$ cat src/rtl/mem_arb_pkg.sv
// mem_arb_pkg
//   Shared types for the memory port arbiter: the arbitration state
//   encoding and the encodings driven on the owner output.
package mem_arb_pkg;

    typedef enum logic [1:0] {
        IDLE  = 2'd0,
        CORE  = 2'd1,
        LOAD  = 2'd2,
        YIELD = 2'd3
    } arb_state_e;

    localparam logic [1:0] OWN_NONE = 2'b00;
    localparam logic [1:0] OWN_CORE = 2'b01;
    localparam logic [1:0] OWN_LD   = 2'b10;

endpackage

$ cat src/rtl/mem_port_arbiter_sat_counter.sv
// sat_counter
//   Saturating up-counter with synchronous active-low clear.
//   Ports:
//     clk    - system clock
//     clr_b  - synchronous clear, active low (wins over inc)
//     inc    - count up by one, holding at MAX
//     count  - current count
module sat_counter #(
    parameter int WIDTH = 8,
    parameter int MAX   = 255
) (
    input  logic             clk,
    input  logic             clr_b,
    input  logic             inc,
    output logic [WIDTH-1:0] count
);

    localparam logic [WIDTH-1:0] MAX_V = WIDTH'(MAX);

    logic [WIDTH-1:0] cnt_q;
    logic [WIDTH-1:0] cnt_d;

    always_comb begin
        cnt_d = cnt_q;
        if (!clr_b) begin
            cnt_d = '0;
        end else if (inc) begin
            cnt_d = (cnt_q >= MAX_V) ? MAX_V : cnt_q + 1'b1;
        end
    end

    always_ff @(posedge clk) begin
        cnt_q <= cnt_d;
    end

    assign count = cnt_q;

endmodule

$ cat src/rtl/mem_port_arbiter.sv
// mem_port_arbiter
//   Shares the single-port unified memory between the multicycle core and
//   the external program loader/debug port. The loader normally wins; after
//   MAX_BURST consecutive loader grants with the core waiting, the core is
//   given the next cycle.
//   Ports:
//     clk, rst                      - clock, synchronous active-low reset
//     core_req/addr/we/wd           - core access request and payload
//     core_stall                    - core lost arbitration this cycle
//     ld_req/addr/we/wd             - loader access request and payload
//     ld_gnt                        - loader access performed this cycle
//     ld_rvalid                     - previous loader read data is on RD
//     mem_addr/we/wd                - to memory macro
//     owner                         - 00 none, 01 core, 10 loader
//
//   state | meaning
//   IDLE  | no access last cycle, burst count clear
//   CORE  | core owned memory last cycle, burst count clear
//   LOAD  | loader owned memory last cycle, counting consecutive grants
//   YIELD | loader burst cap hit with core waiting; core has priority
module mem_port_arbiter
    import mem_arb_pkg::*;
#(
    parameter int ADDR_WIDTH = 32,
    parameter int DATA_WIDTH = 32,
    parameter int MAX_BURST  = 8
) (
    input  logic                  clk,
    input  logic                  rst,
    input  logic                  core_req,
    input  logic [ADDR_WIDTH-1:0] core_addr,
    input  logic                  core_we,
    input  logic [DATA_WIDTH-1:0] core_wd,
    output logic                  core_stall,
    input  logic                  ld_req,
    input  logic [ADDR_WIDTH-1:0] ld_addr,
    input  logic                  ld_we,
    input  logic [DATA_WIDTH-1:0] ld_wd,
    output logic                  ld_gnt,
    output logic                  ld_rvalid,
    output logic [ADDR_WIDTH-1:0] mem_addr,
    output logic                  mem_we,
    output logic [DATA_WIDTH-1:0] mem_wd,
    output logic [1:0]            owner
);

    arb_state_e st_q, st_d;
    logic       ld_rvalid_q, ld_rvalid_d;

    logic       core_win;
    logic       ld_win;
    logic       yield_drop;
    logic       burst_hit;
    logic       cnt_clr_b;
    logic [7:0] burst_cnt;

    // The post-increment count equals MAX_BURST exactly when the current
    // count is at least MAX_BURST-1 (the counter saturates at MAX_BURST).
    assign burst_hit  = burst_cnt >= 8'(MAX_BURST - 1);
    assign yield_drop = (st_q == YIELD) && !core_req;

    // Burst count survives only consecutive loader grants; anything else,
    // including the core giving up its YIELD slot, restarts it.
    assign cnt_clr_b = rst && ld_win && !yield_drop;

    sat_counter #(
        .WIDTH (8),
        .MAX   (MAX_BURST)
    ) u_burst_cnt (
        .clk   (clk),
        .clr_b (cnt_clr_b),
        .inc   (ld_win),
        .count (burst_cnt)
    );

    always_comb begin
        core_win = 1'b0;
        ld_win   = 1'b0;
        if (rst) begin
            if (st_q == YIELD) begin
                if (core_req)    core_win = 1'b1;
                else if (ld_req) ld_win   = 1'b1;
            end else begin
                if (ld_req)        ld_win   = 1'b1;
                else if (core_req) core_win = 1'b1;
            end
        end

        mem_addr = '0;
        mem_we   = 1'b0;
        mem_wd   = '0;
        owner    = OWN_NONE;
        if (ld_win) begin
            mem_addr = ld_addr;
            mem_we   = ld_we;
            mem_wd   = ld_wd;
            owner    = OWN_LD;
        end else if (core_win) begin
            mem_addr = core_addr;
            mem_we   = core_we;
            mem_wd   = core_wd;
            owner    = OWN_CORE;
        end

        core_stall  = core_req && !core_win;
        ld_gnt      = ld_win;
        ld_rvalid_d = ld_win && !ld_we;

        if (yield_drop) begin
            st_d = IDLE;
        end else if (ld_win) begin
            st_d = (burst_hit && core_req) ? YIELD : LOAD;
        end else if (core_win) begin
            st_d = CORE;
        end else begin
            st_d = IDLE;
        end
    end

    always_ff @(posedge clk) begin
        if (!rst) begin
            st_q        <= IDLE;
            ld_rvalid_q <= 1'b0;
        end else begin
            st_q        <= st_d;
            ld_rvalid_q <= ld_rvalid_d;
        end
    end

    assign ld_rvalid = ld_rvalid_q;

endmodule
$ cat config.mk
export PLATFORM = asap7
export DESIGN_NAME = mem_port_arbiter
export DESIGN_NICKNAME = d
export VERILOG_FILES = /design/src/rtl/mem_arb_pkg.sv /design/src/rtl/mem_port_arbiter_sat_counter.sv /design/src/rtl/mem_port_arbiter.sv
export SDC_FILE = /design/constraint.sdc
export NUM_CORES = 1
export LEC_CHECK = 0
export BUFFER_PORTS_ARGS = -buffer_cell BUFx4_ASAP7_75t_R
export CORE_MARGIN = 1
export CORE_UTILIZATION = 33
export CORNER = BC
export CTS_CLUSTER_DIAMETER = 10
export DETAILED_ROUTE_END_ITERATION = 6
export GPL_TIMING_DRIVEN = 0
export PLACE_DENSITY = 0.85
export SKIP_LAST_GASP = 1
export SYNTH_ARGS = -nofsm -noshare
export SYNTH_HDL_FRONTEND = slang
export SYNTH_HIERARCHICAL = 1
export SYNTH_MINIMUM_KEEP_SIZE = 0
export SYNTH_SLANG_ARGS = --single-unit
$ cat constraint.sdc
# times in ps, capacitances in fF
create_clock -name clk -period 340 [get_ports clk]
set_clock_uncertainty 20 [all_clocks]
set_input_delay 68 -clock clk [delete_from_list [all_inputs] [get_ports clk]]
set_output_delay 68 -clock clk [all_outputs]
set_load 2 [all_outputs]
==> results.py, run 1 <==
metrics = {
    "timing": {
        "fin_crit_sh_pct": 85.4,
        "rsz0062_at_grt": "no",
        "max_slew_margin_pct": 86.0,
        "worst_pin_slew_ps": 44.9,
        "setup_viol": 0,
        "whs_ps": 36.8,
        "period_minus_slack_ps": 290,
        "slew_viol_final": 0,
        "timing.setup.tns_ps": 0,
        "hold_viol_final": 0,
        "fmax_ghz": 3.44,
    },
    "clock_network": {
        "numCtsBuffers": 3,
        "postCtsResizedCells": 0,
        "ctsHtreeMaxLevel": 1,
        "cts_tree": "built",
        "root_buffer": "BUFx2",
        "postCtsHoldBufs": 0,
        "clk_pin_slew_ps": 11,
        "cts_sinks": 7,
        "ctsLongestPathBuffers": 2,
        "postCtsSetupBuffers": 0,
        "insertion_delay_ps": 28,
    },
    "logic_synthesis": {
        "ys_types": 23,
        "syn_inst": 126,
        "synthesis.area_um2": 16.1,
        "synth_warnings": 33,
        "yosys.area.top_type": "AO22x1",
        "ys_seq_area_share_pct": 12.7,
        "yosysTopAreaCellShare_pct": 28.5,
        "synthTopCellsByArea": "AO22x1, AO22x2, DFFHQNx1",
        "syn_avg_cell_area_um2": 0.128,
        "yosys_register_bits": 7,
    },
    "setup_path": {
        "cp-end-kind": "output port",
        "critPathKind": "input port to output port",
        "crit-reg2reg-capture": "u_burst_cnt/count[2]$_SDFFE_PN0P_",
        "cp_data_arrival_time_ps": 202,
        "worst-r2r-setup-slack_ps": 134,
        "crit_fanout": 10,
        "critPathLaunchType": "input port",
        "cp.required_ps": 252,
        "worstRegToRegCells": 6,
        "timing.rr.start": "st_q[1]$_SDFF_PP0_",
    },
    "route": {
        "drcViolationCount": 0,
        "dr_total_vias": 2439,
        "viasPerCell": 6.32,
        "wirelength_um": 906,
        "ant_nets": 0,
        "drtPass1Iterations": 3,
        "dr.first_iter.drc_count": 38,
        "wl_per_cell_um": 2.35,
    },
    "floorplan": {
        "rows": 25,
        "die_w_um": 8.99,
        "die_h_um": 8.99,
        "io_pins": 204,
        "design.core.area_um2": 46.7,
        "start_util_pct": 34.5,
        "dieArea_um2": 80.8,
    },
    "layout": {
        "stdcell_count": 386,
        "layout_commonest_cell": "BUFx4",
        "stdcell_area_um2": 38.7,
        "diodes": 0,
        "multi_input_area_um2": 11.8,
        "fillers": 245,
        "drive_above_1_share_pct": 80.7,
        "syn2layout_area_growth_pct": 140,
        "final_cell_mix": "BUFx4, AO22x1, AO22x2, BUFx2, DFFHQNx1",
        "final_nets": 471,
        "layout.area.seq_um2": 2.04,
    },
    "worst_hold_path": {
        "hold_path_class": "input port to flip-flop",
        "min_to": "st_q[0]$_SDFF_PP0_",
        "hold_depth": 2,
        "hp-start": "core_req",
    },
    "global_routing": {
        "grt_max_degree": 13,
        "track_usage_pct": 12.9,
        "grt_pass1_vias": 2168,
        "grt_first_pass_wirelength_um": 1260,
        "grt-ovfl-total": 0,
    },
    "placement": {
        "port_buffers": 203,
        "dpl.hpwl_um": 816,
        "dp.cells": 382,
        "place_area_um2": 38.4,
        "gp_congestion": 0.600,
    },
    "power": {
        "ir_drop_mv": 1.03,
        "p_leak_uw": 0.0252,
        "powerDensity_mw_per_mm2": 5130,
        "finalPower_uw": 198,
    },
    "job": {
        "drv_cap": 0,
    },
    "outcome": {
        "status": "finished, final reports clean",
    },
}
[flip-flops by register name, summed over array words and instances, names as in the netlist]
name               count
u_burst_cnt/count      4
st_q                   2
ld_rvalid              1
[Yosys cell counts, drive strengths merged]
| cell | n |
|---|---|
| BUF | 20 |
| OAI21 | 1 |
| AND3 | 6 |
| AO22 | 65 |
| AO32 | 1 |
| AND2 | 3 |
| OA31 | 1 |
| OR4 | 2 |
| AND5 | 1 |
| OA21 | 3 |
| TIELO | 1 |
| INV | 7 |
| OA211 | 2 |
| AND4 | 1 |
| OR2 | 1 |
| NOR2 | 4 |
| DFFHQN | 7 |
[routing by layer]
metal | wire, um | global-route usage, % | part of all wire [%] | up-vias
M4 | 173 | 9.92 | 19 | 131
M1 | - | - | - | 923
M2 | 261 | 23.1 | 29 | 1122
M7 | 0 | 0 | 0 | -
M3 | 380 | 25.0 | 42 | 263
M5 | 91 | 5.38 | 10 | 0
M6 | 0 | 0 | 0 | 0
[logic make-up (layout without fill, tap and decap cells)]
kind of cell / Yosys count / in the layout / synth area share [%]
AO/OA/AOI/OAI: 73 / 73 / 61.8
flip-flops: 7 / 7 / 12.7
other: 1 / 4 / 0.271
AND/OR/NAND/NOR: 18 / 18 / 11.3
buffers and inverters: 27 / 234 / 13.9
[stage by stage]
stage	utilization [%]	setup WS [ps]
3_3_place_gp	82.3	50.9
6_report	83.0	49.6
2_1_floorplan	-	94.4
3_5_place_dp	82.3	50.6
4_1_cts	83.0	50.5
5_1_grt	83.0	45.8
[how the worst max path moves through the flow]
stage	end	from	slack, ps	cells after the start
floorplan	mem_addr[10]	ld_req	94	5
CTS	mem_addr[14]	ld_req	51	7
detailed placement	mem_addr[14]	ld_req	51	7
global route	mem_addr[4]	ld_req	46	7
finish	mem_addr[19]	ld_req	50	7
global placement	mem_addr[14]	ld_req	51	7
[where the power goes]
| part | internal, uW | leakage [uW] | switching (uW) |
|---|---|---|---|
| Clock | 15.5 | 0.000174 | 12.0 |
| Combinational | 97.0 | 0.0239 | 41.2 |
| Sequential | 31.9 | 0.00114 | 0.807 |
[worst max-delay path, stage by stage]
cell     delay (ps)
BUFx4            17
OAI21x1          10
AND3x1           19
BUFx3            20
BUFx2            24
AO22x2           23
BUFx4            19
[final cells by class]
| cell class | count | share of cell area (%) |
|---|---|---|
| tie | 4 | 0.452 |
| buffer | 20 | 4.75 |
| sequential | 7 | 5.27 |
| timing repair buffer | 203 | 53.5 |
| clock buffer | 4 | 0.753 |
| multi-input combinational | 91 | 30.4 |
| inverter | 7 | 1.05 |
| tap | 50 | 3.77 |
Power figures use the tool's default switching activity.
==> run 2, diff against run 1 <==
--- a/config.mk
+++ b/config.mk
@@ -5,14 +5,14 @@
 export SDC_FILE = /design/constraint.sdc
 export NUM_CORES = 1
 export LEC_CHECK = 0
-export BUFFER_PORTS_ARGS = -buffer_cell BUFx4_ASAP7_75t_R
 export CORE_MARGIN = 1
-export CORE_UTILIZATION = 33
+export CORE_UTILIZATION = 40
 export CORNER = BC
 export CTS_CLUSTER_DIAMETER = 10
 export DETAILED_ROUTE_END_ITERATION = 6
+export DONT_BUFFER_PORTS = 1
 export GPL_TIMING_DRIVEN = 0
-export PLACE_DENSITY = 0.85
+export PLACE_DENSITY = 0.55
 export SKIP_LAST_GASP = 1
 export SYNTH_ARGS = -nofsm -noshare
 export SYNTH_HDL_FRONTEND = slang
==> results.py, run 2 (synthesis results as in run 1) <==
metrics = {
    "floorplan": {
        "die_w_um": 8.35,
        "rows": 23,
        "design.core.area_um2": 39.2,
        "io_pins": 204,
        "die_h_um": 8.35,
        "dieArea_um2": 69.7,
        "start_util_pct": 41.1,
    },
    "setup_path": {
        "cp-end-kind": "output port",
        "cp.required_ps": 252,
        "critPathLaunchType": "flip-flop",
        "critPathKind": "flip-flop to output port",
        "crit_fanout": 10,
        "worst-r2r-setup-slack_ps": 132,
        "timing.rr.start": "st_q[1]$_SDFF_PP0_",
        "worstRegToRegCells": 6,
        "cp_data_arrival_time_ps": 178,
        "crit-reg2reg-capture": "u_burst_cnt/count[2]$_SDFFE_PN0P_",
    },
    "layout": {
        "diodes": 0,
        "stdcell_area_um2": 17.9,
        "fillers": 214,
        "largest_register_ffs": 4,
        "final_nets": 268,
        "syn2layout_area_growth_pct": 10.9,
        "layout_commonest_cell": "AO22x1",
        "final_cell_mix": "AO22x1, AO22x2, BUFx2, DFFHQNx1, AND3x1",
        "drive_above_1_share_pct": 51.1,
        "final_util_pct": 45.6,
    },
    "route": {
        "wirelength_um": 581,
        "dr_total_vias": 1573,
        "wl_per_cell_um": 3.25,
        "viasPerCell": 8.79,
        "ant_nets": 0,
        "dr.first_iter.drc_count": 11,
        "drtPass1Iterations": 3,
        "drcViolationCount": 0,
    },
    "global_routing": {
        "grt_pass1_vias": 1547,
        "grt_use_m3_pct": 14.5,
        "grt.m2_usage_pct": 14.2,
        "grt_max_degree": 13,
        "grt-ovfl-total": 0,
        "track_usage_pct": 8.87,
        "grt_first_pass_wirelength_um": 759,
        "use_m4_pct": 7.32,
        "grt_busiest_layer": "M3",
    },
    "timing": {
        "worst_pin_slew_ps": 43.9,
        "slew_viol_final": 0,
        "timing.setup.tns_ps": 0,
        "whs_ps": 18.0,
        "period_minus_slack_ps": 266,
        "rsz0062_at_grt": "no",
        "timing.final.ws_setup_ps": 74.0,
        "setup_viol": 0,
        "max_slew_margin_pct": 86.3,
        "hold_viol_final": 0,
        "fin_crit_sh_pct": 78.2,
        "fmax_ghz": 3.76,
    },
    "power": {
        "switchingPower_uw": 39.4,
        "seq_power_share_pct": 30.0,
        "clkPwrFrac_pct": 24.8,
        "switching_share_pct": 36.2,
        "combPwrFrac_pct": 45.1,
        "p_leak_uw": 0.00954,
        "powerDensity_mw_per_mm2": 6100,
        "ir_drop_mv": 1.39,
        "p_int_uw": 69.5,
    },
    "worst_hold_path": {
        "min_to": "st_q[1]$_SDFF_PP0_",
        "hold_path_class": "input port to flip-flop",
        "hold_depth": 1,
        "hp-start": "rst",
    },
    "clock_network": {
        "postCtsHoldBufs": 0,
        "cts_tree": "built",
        "insertion_delay_ps": 27,
        "ctsLongestPathBuffers": 2,
        "ctsHtreeMaxLevel": 1,
        "cts_sinks": 7,
        "numCtsBuffers": 3,
        "root_buffer": "BUFx2",
        "postCtsResizedCells": 0,
        "postCtsSetupBuffers": 0,
        "clk_pin_slew_ps": 11,
    },
    "placement": {
        "dpl.hpwl_um": 526,
        "place_area_um2": 17.6,
        "place_ws_ps": 82.7,
        "gp_congestion": 0.648,
        "port_buffers": 0,
    },
    "job": {
        "drv_cap": 0,
    },
    "outcome": {
        "status": "finished, final reports clean",
    },
}
-- run 2: how the worst max path moves through the flow --
stage,from,endpoint,slack (ps),depth (start not counted)
final,st_q[1]$_SDFF_PP0_,mem_addr[9],74,5
after global routing,st_q[1]$_SDFF_PP0_,mem_addr[8],68,5
after CTS,st_q[1]$_SDFF_PP0_,mem_addr[14],73,5
after detailed placement,ld_req,mem_addr[9],83,5
after global placement,ld_req,mem_addr[20],83,5
after floorplan,ld_req,mem_addr[10],94,5
-- run 2: worst max-delay path, cell delays in order (launching register included) --
cell and delay, ps:
DFFHQNx1 40, OAI21x1 14, AND3x1 27, BUFx3 22
BUFx2 24, AO22x2 21
-- run 2: layer usage --
layer  routed length (um)  vias to the layer above  share of wire, %
M7                      0                        -                 0
M6                      0                        0                 0
M5                    109                        2                19
M4                    125                      141                22
M3                    206                      243                35
M2                    140                      670                24
M1                      -                      517                 -
-- run 2: through the flow --
step / instances / power [uW]
after CTS: 179 / 110
final: 179 / 109
after global routing: 179 / 112
after floorplan: 129 / 79.1
after detailed placement: 175 / 83.3
after global placement: 175 / 83.0
-- run 2: power by group through the flow --
| stage | combinational, uW | sequential [uW] | clock [uW] |
|---|---|---|---|
| after floorplan | 45.5 | 33.5 | 0 |
| after global placement | 49.5 | 33.6 | 0 |
| after detailed placement | 49.7 | 33.6 | 0 |
| after CTS | 49.7 | 32.7 | 27.2 |
| after global routing | 51.0 | 32.7 | 28.7 |
| final | 49.2 | 32.7 | 27.0 |
-- run 2: cell type report --
| type | count | area [um2] | share of cell area [%] |
|---|---|---|---|
| tap | 46 | 1.34 | 7.50 |
| multi-input combinational | 91 | 11.8 | 65.9 |
| buffer | 20 | 1.84 | 10.3 |
| sequential | 7 | 2.04 | 11.4 |
| inverter | 7 | 0.408 | 2.28 |
| clock buffer | 4 | 0.292 | 1.63 |
| tie | 4 | 0.175 | 0.979 |
==> run 3, diff against run 2 <==
--- a/config.mk
+++ b/config.mk
@@ -5,6 +5,7 @@
 export SDC_FILE = /design/constraint.sdc
 export NUM_CORES = 1
 export LEC_CHECK = 0
+export ABC_AREA = 1
 export CORE_MARGIN = 1
 export CORE_UTILIZATION = 40
 export CORNER = BC
@@ -12,7 +13,7 @@
 export DETAILED_ROUTE_END_ITERATION = 6
 export DONT_BUFFER_PORTS = 1
 export GPL_TIMING_DRIVEN = 0
-export PLACE_DENSITY = 0.55
+export PLACE_DENSITY = 0.57
 export SKIP_LAST_GASP = 1
 export SYNTH_ARGS = -nofsm -noshare
 export SYNTH_HDL_FRONTEND = slang
==> constraint.sdc (replaced) <==
# times in ps, capacitances in fF
create_clock -name clk -period 240 [get_ports clk]
set_clock_uncertainty 20 [all_clocks]
set_input_delay 48 -clock clk [delete_from_list [all_inputs] [get_ports clk]]
set_output_delay 48 -clock clk [all_outputs]
set_load 2 [all_outputs]
==> results.py, run 3 <==
metrics = {
    "floorplan": {
        "die_h_um": 11.0,
        "dieArea_um2": 122,
        "die_w_um": 11.0,
        "design.core.area_um2": 79.9,
        "rows": 33,
        "start_util_pct": 40.8,
        "io_pins": 204,
    },
    "clock_network": {
        "clk_pin_slew_ps": 12,
        "root_buffer": "BUFx2",
        "ctsHtreeMaxLevel": 1,
        "insertion_delay_ps": 28,
        "postCtsHoldBufs": 0,
        "ctsLongestPathBuffers": 2,
        "cts_sinks": 7,
        "cts_tree": "built",
        "numCtsBuffers": 3,
    },
    "layout": {
        "stdcell_area_um2": 36.5,
        "drive_above_1_share_pct": 30.4,
        "layout_commonest_cell": "NAND2x1",
        "final_nets": 428,
        "final_cell_mix": "NAND2x1, NAND3x1, NAND2x2, BUFx2, BUFx3",
        "diodes": 0,
        "largest_register_ffs": 4,
        "syn2layout_area_growth_pct": 12.1,
        "fillers": 446,
        "multi_input_area_um2": 26.8,
        "layout.area.seq_um2": 2.04,
    },
    "logic_synthesis": {
        "ys.flop_type": "DFFHQNx1",
        "yosys_register_bits": 7,
        "synth_comb_area_leader": "simple AND/OR/NAND/NOR gates",
        "async_flop_share_pct": 0,
        "synth_xor_area_share_pct": 0.492,
        "netlist_top_cells_count": "NAND2x1, NAND3x1, NAND2x2",
        "ys_seq_area_share_pct": 6.27,
        "yosysTopAreaCellShare_pct": 32.0,
        "synth_compound_area_share_pct": 2.42,
        "synthesis.area_um2": 32.6,
        "synthTopCellsByArea": "NAND3x1, NAND2x1, NAND2x2",
        "syn_inst": 272,
        "synth_fa_ha_area_share_pct": 0,
        "yosys.area.top_type": "NAND3x1",
        "synth_most_common_cell": "NAND2x1",
        "synthSimpleGateAreaFrac_pct": 79.5,
        "syn_avg_cell_area_um2": 0.120,
        "ys_types": 24,
        "synth_warnings": 33,
    },
    "setup_path": {
        "cpMostUsedCell": "BUFx6f",
        "critPathKind": "flip-flop to output port",
        "worstRegToRegCells": 7,
        "cp-end-kind": "output port",
        "slowest_stage": "DFFHQNx1",
        "critPathLaunchType": "flip-flop",
        "cpLargestDelayFamily": "flip-flops",
        "cp_data_arrival_time_ps": 168,
        "path_cells": "NOR2x1 > AOI21x1 > BUFx6f > BUFx6f > NAND2x2 > NAND2x1",
        "cp.required_ps": 172,
        "crit_buf_inv": 2,
        "cpPeakStageDelay_ps": 42,
        "cp.depth": 6,
        "crit_fanout": 8,
    },
    "route": {
        "viasPerCell": 6.38,
        "drtPass1Iterations": 2,
        "dr.first_iter.drc_count": 36,
        "drcViolationCount": 0,
        "ant_nets": 0,
        "wl_per_cell_um": 2.10,
        "dr_total_vias": 2291,
        "wirelength_um": 753,
    },
    "worst_hold_path": {
        "hold_depth": 2,
        "hold_path_class": "input port to flip-flop",
    },
    "timing": {
        "fmax_ghz": 4.24,
        "period_minus_slack_ps": 236,
        "fin_crit_sh_pct": 98.3,
        "worst_pin_slew_ps": 54.3,
        "rsz0062_at_grt": "yes",
        "slew_viol_final": 0,
        "whs_ps": 2.86,
        "max_slew_margin_pct": 83.0,
        "setup_viol": 0,
        "hold_viol_final": 0,
        "timing.setup.tns_ps": 0,
        "timing.final.ws_setup_ps": 4.12,
    },
    "power": {
        "p_leak_uw": 0.0257,
        "ir_drop_mv": 1.09,
        "powerDensity_mw_per_mm2": 6200,
    },
    "placement": {
        "gp_congestion": 0.531,
        "port_buffers": 0,
        "dpl.hpwl_um": 661,
        "place_area_um2": 34.6,
        "place_ws_ps": 24.1,
    },
    "global_routing": {
        "grt_use_m3_pct": 12.3,
        "use_m4_pct": 3.58,
        "grt.m2_usage_pct": 13.7,
        "grt_pass1_vias": 2317,
        "grt_max_degree": 13,
        "grt-ovfl-total": 0,
        "grt_busiest_layer": "M2",
        "track_usage_pct": 7.13,
        "grt_first_pass_wirelength_um": 1130,
    },
    "outcome": {
        "status": "finished, final reports clean",
    },
    "job": {
        "drv_cap": 0,
    },
}
==> run 3: cell count changes in the layout (fill, tap and decap cells not counted), moves of 4 or more <==
cell     delta
AO22x2     -30
NAND2x1   +104
NAND2x2    +30
AND3x1      -6
INVx1       +4
BUFx6f      +7
AOI21x1     +4
BUFx3       +9
NOR2x1      +4
AO22x1     -35
NAND3x1    +65
==> run 3: worst reg2reg max path: cells and delay by family, from the launching register on <==
kind | cells | stage delay (ps)
xor gates and xnor gates | 1 | 21
and+or+nand+nor | 2 | 29
AOI/OAI and AO/OA | 1 | 18
DFF | 1 | 42
buffers and inverters | 3 | 54
==> run 3: cell families after synthesis <==
| kind of cell | Yosys count |
|---|---|
| other | 1 |
| AND/OR/NAND/NOR | 217 |
| XOR/XNOR | 1 |
| buffers and inverters | 39 |
| flip-flops | 7 |
| AO/OA/AOI/OAI | 7 |
==> run 3: worst paths after layout <==
check	end	slack [ps]	start
min reg2reg	u_burst_cnt/count[3]$_SDFFE_PN0P_	26	u_burst_cnt/count[3]$_SDFFE_PN0P_
min	ld_rvalid$_SDFF_PN0_	3	ld_we
max reg2reg	u_burst_cnt/count[0]$_SDFFE_PN0P_	49	st_q[1]$_SDFF_PP0_
max	mem_addr[3]	4	st_q[1]$_SDFF_PP0_
==> run 3: area by class of cell <==
cell class,count,area share (%)
multi-input combinational,225,73.5
buffer,28,9.19
sequential,7,5.59
tap,66,5.27
timing repair buffer,14,3.67
inverter,11,1.52
clock buffer,4,0.799
tie,4,0.479
==> run 3: through the flow <==
step / cells / power, uW / utilization [%]
floorplan: 275 / 170 / -
global placement: 341 / 179 / 43.4
detailed placement: 341 / 179 / 43.4
CTS: 349 / 221 / 44.3
global route: 359 / 236 / 45.7
finish: 359 / 226 / 45.7
==> run 3: where the power goes <==
group,total [uW],internal [uW],leakage [uW],switching [uW]
clock network,39.7,22.0,0.000174,17.8
registers,46.4,45.2,0.00114,1.16
logic,140,51.1,0.0244,88.9
==> run 3: what timing repair did <==
item | CTS | global route
gates resized for setup | 4 | 10
setup endpoints to repair | 39 | 43
pin swaps | 2 | 3
setup buffers | 4 | 8
gates cloned | 0 | 2
==> run 3: metal layers <==
layer | routed length, um | up-vias
M5 | 119 | 0
M1 | - | 887
M2 | 239 | 1042
M3 | 300 | 232
M4 | 93 | 130
M7 | 0 | -
M6 | 0 | 0
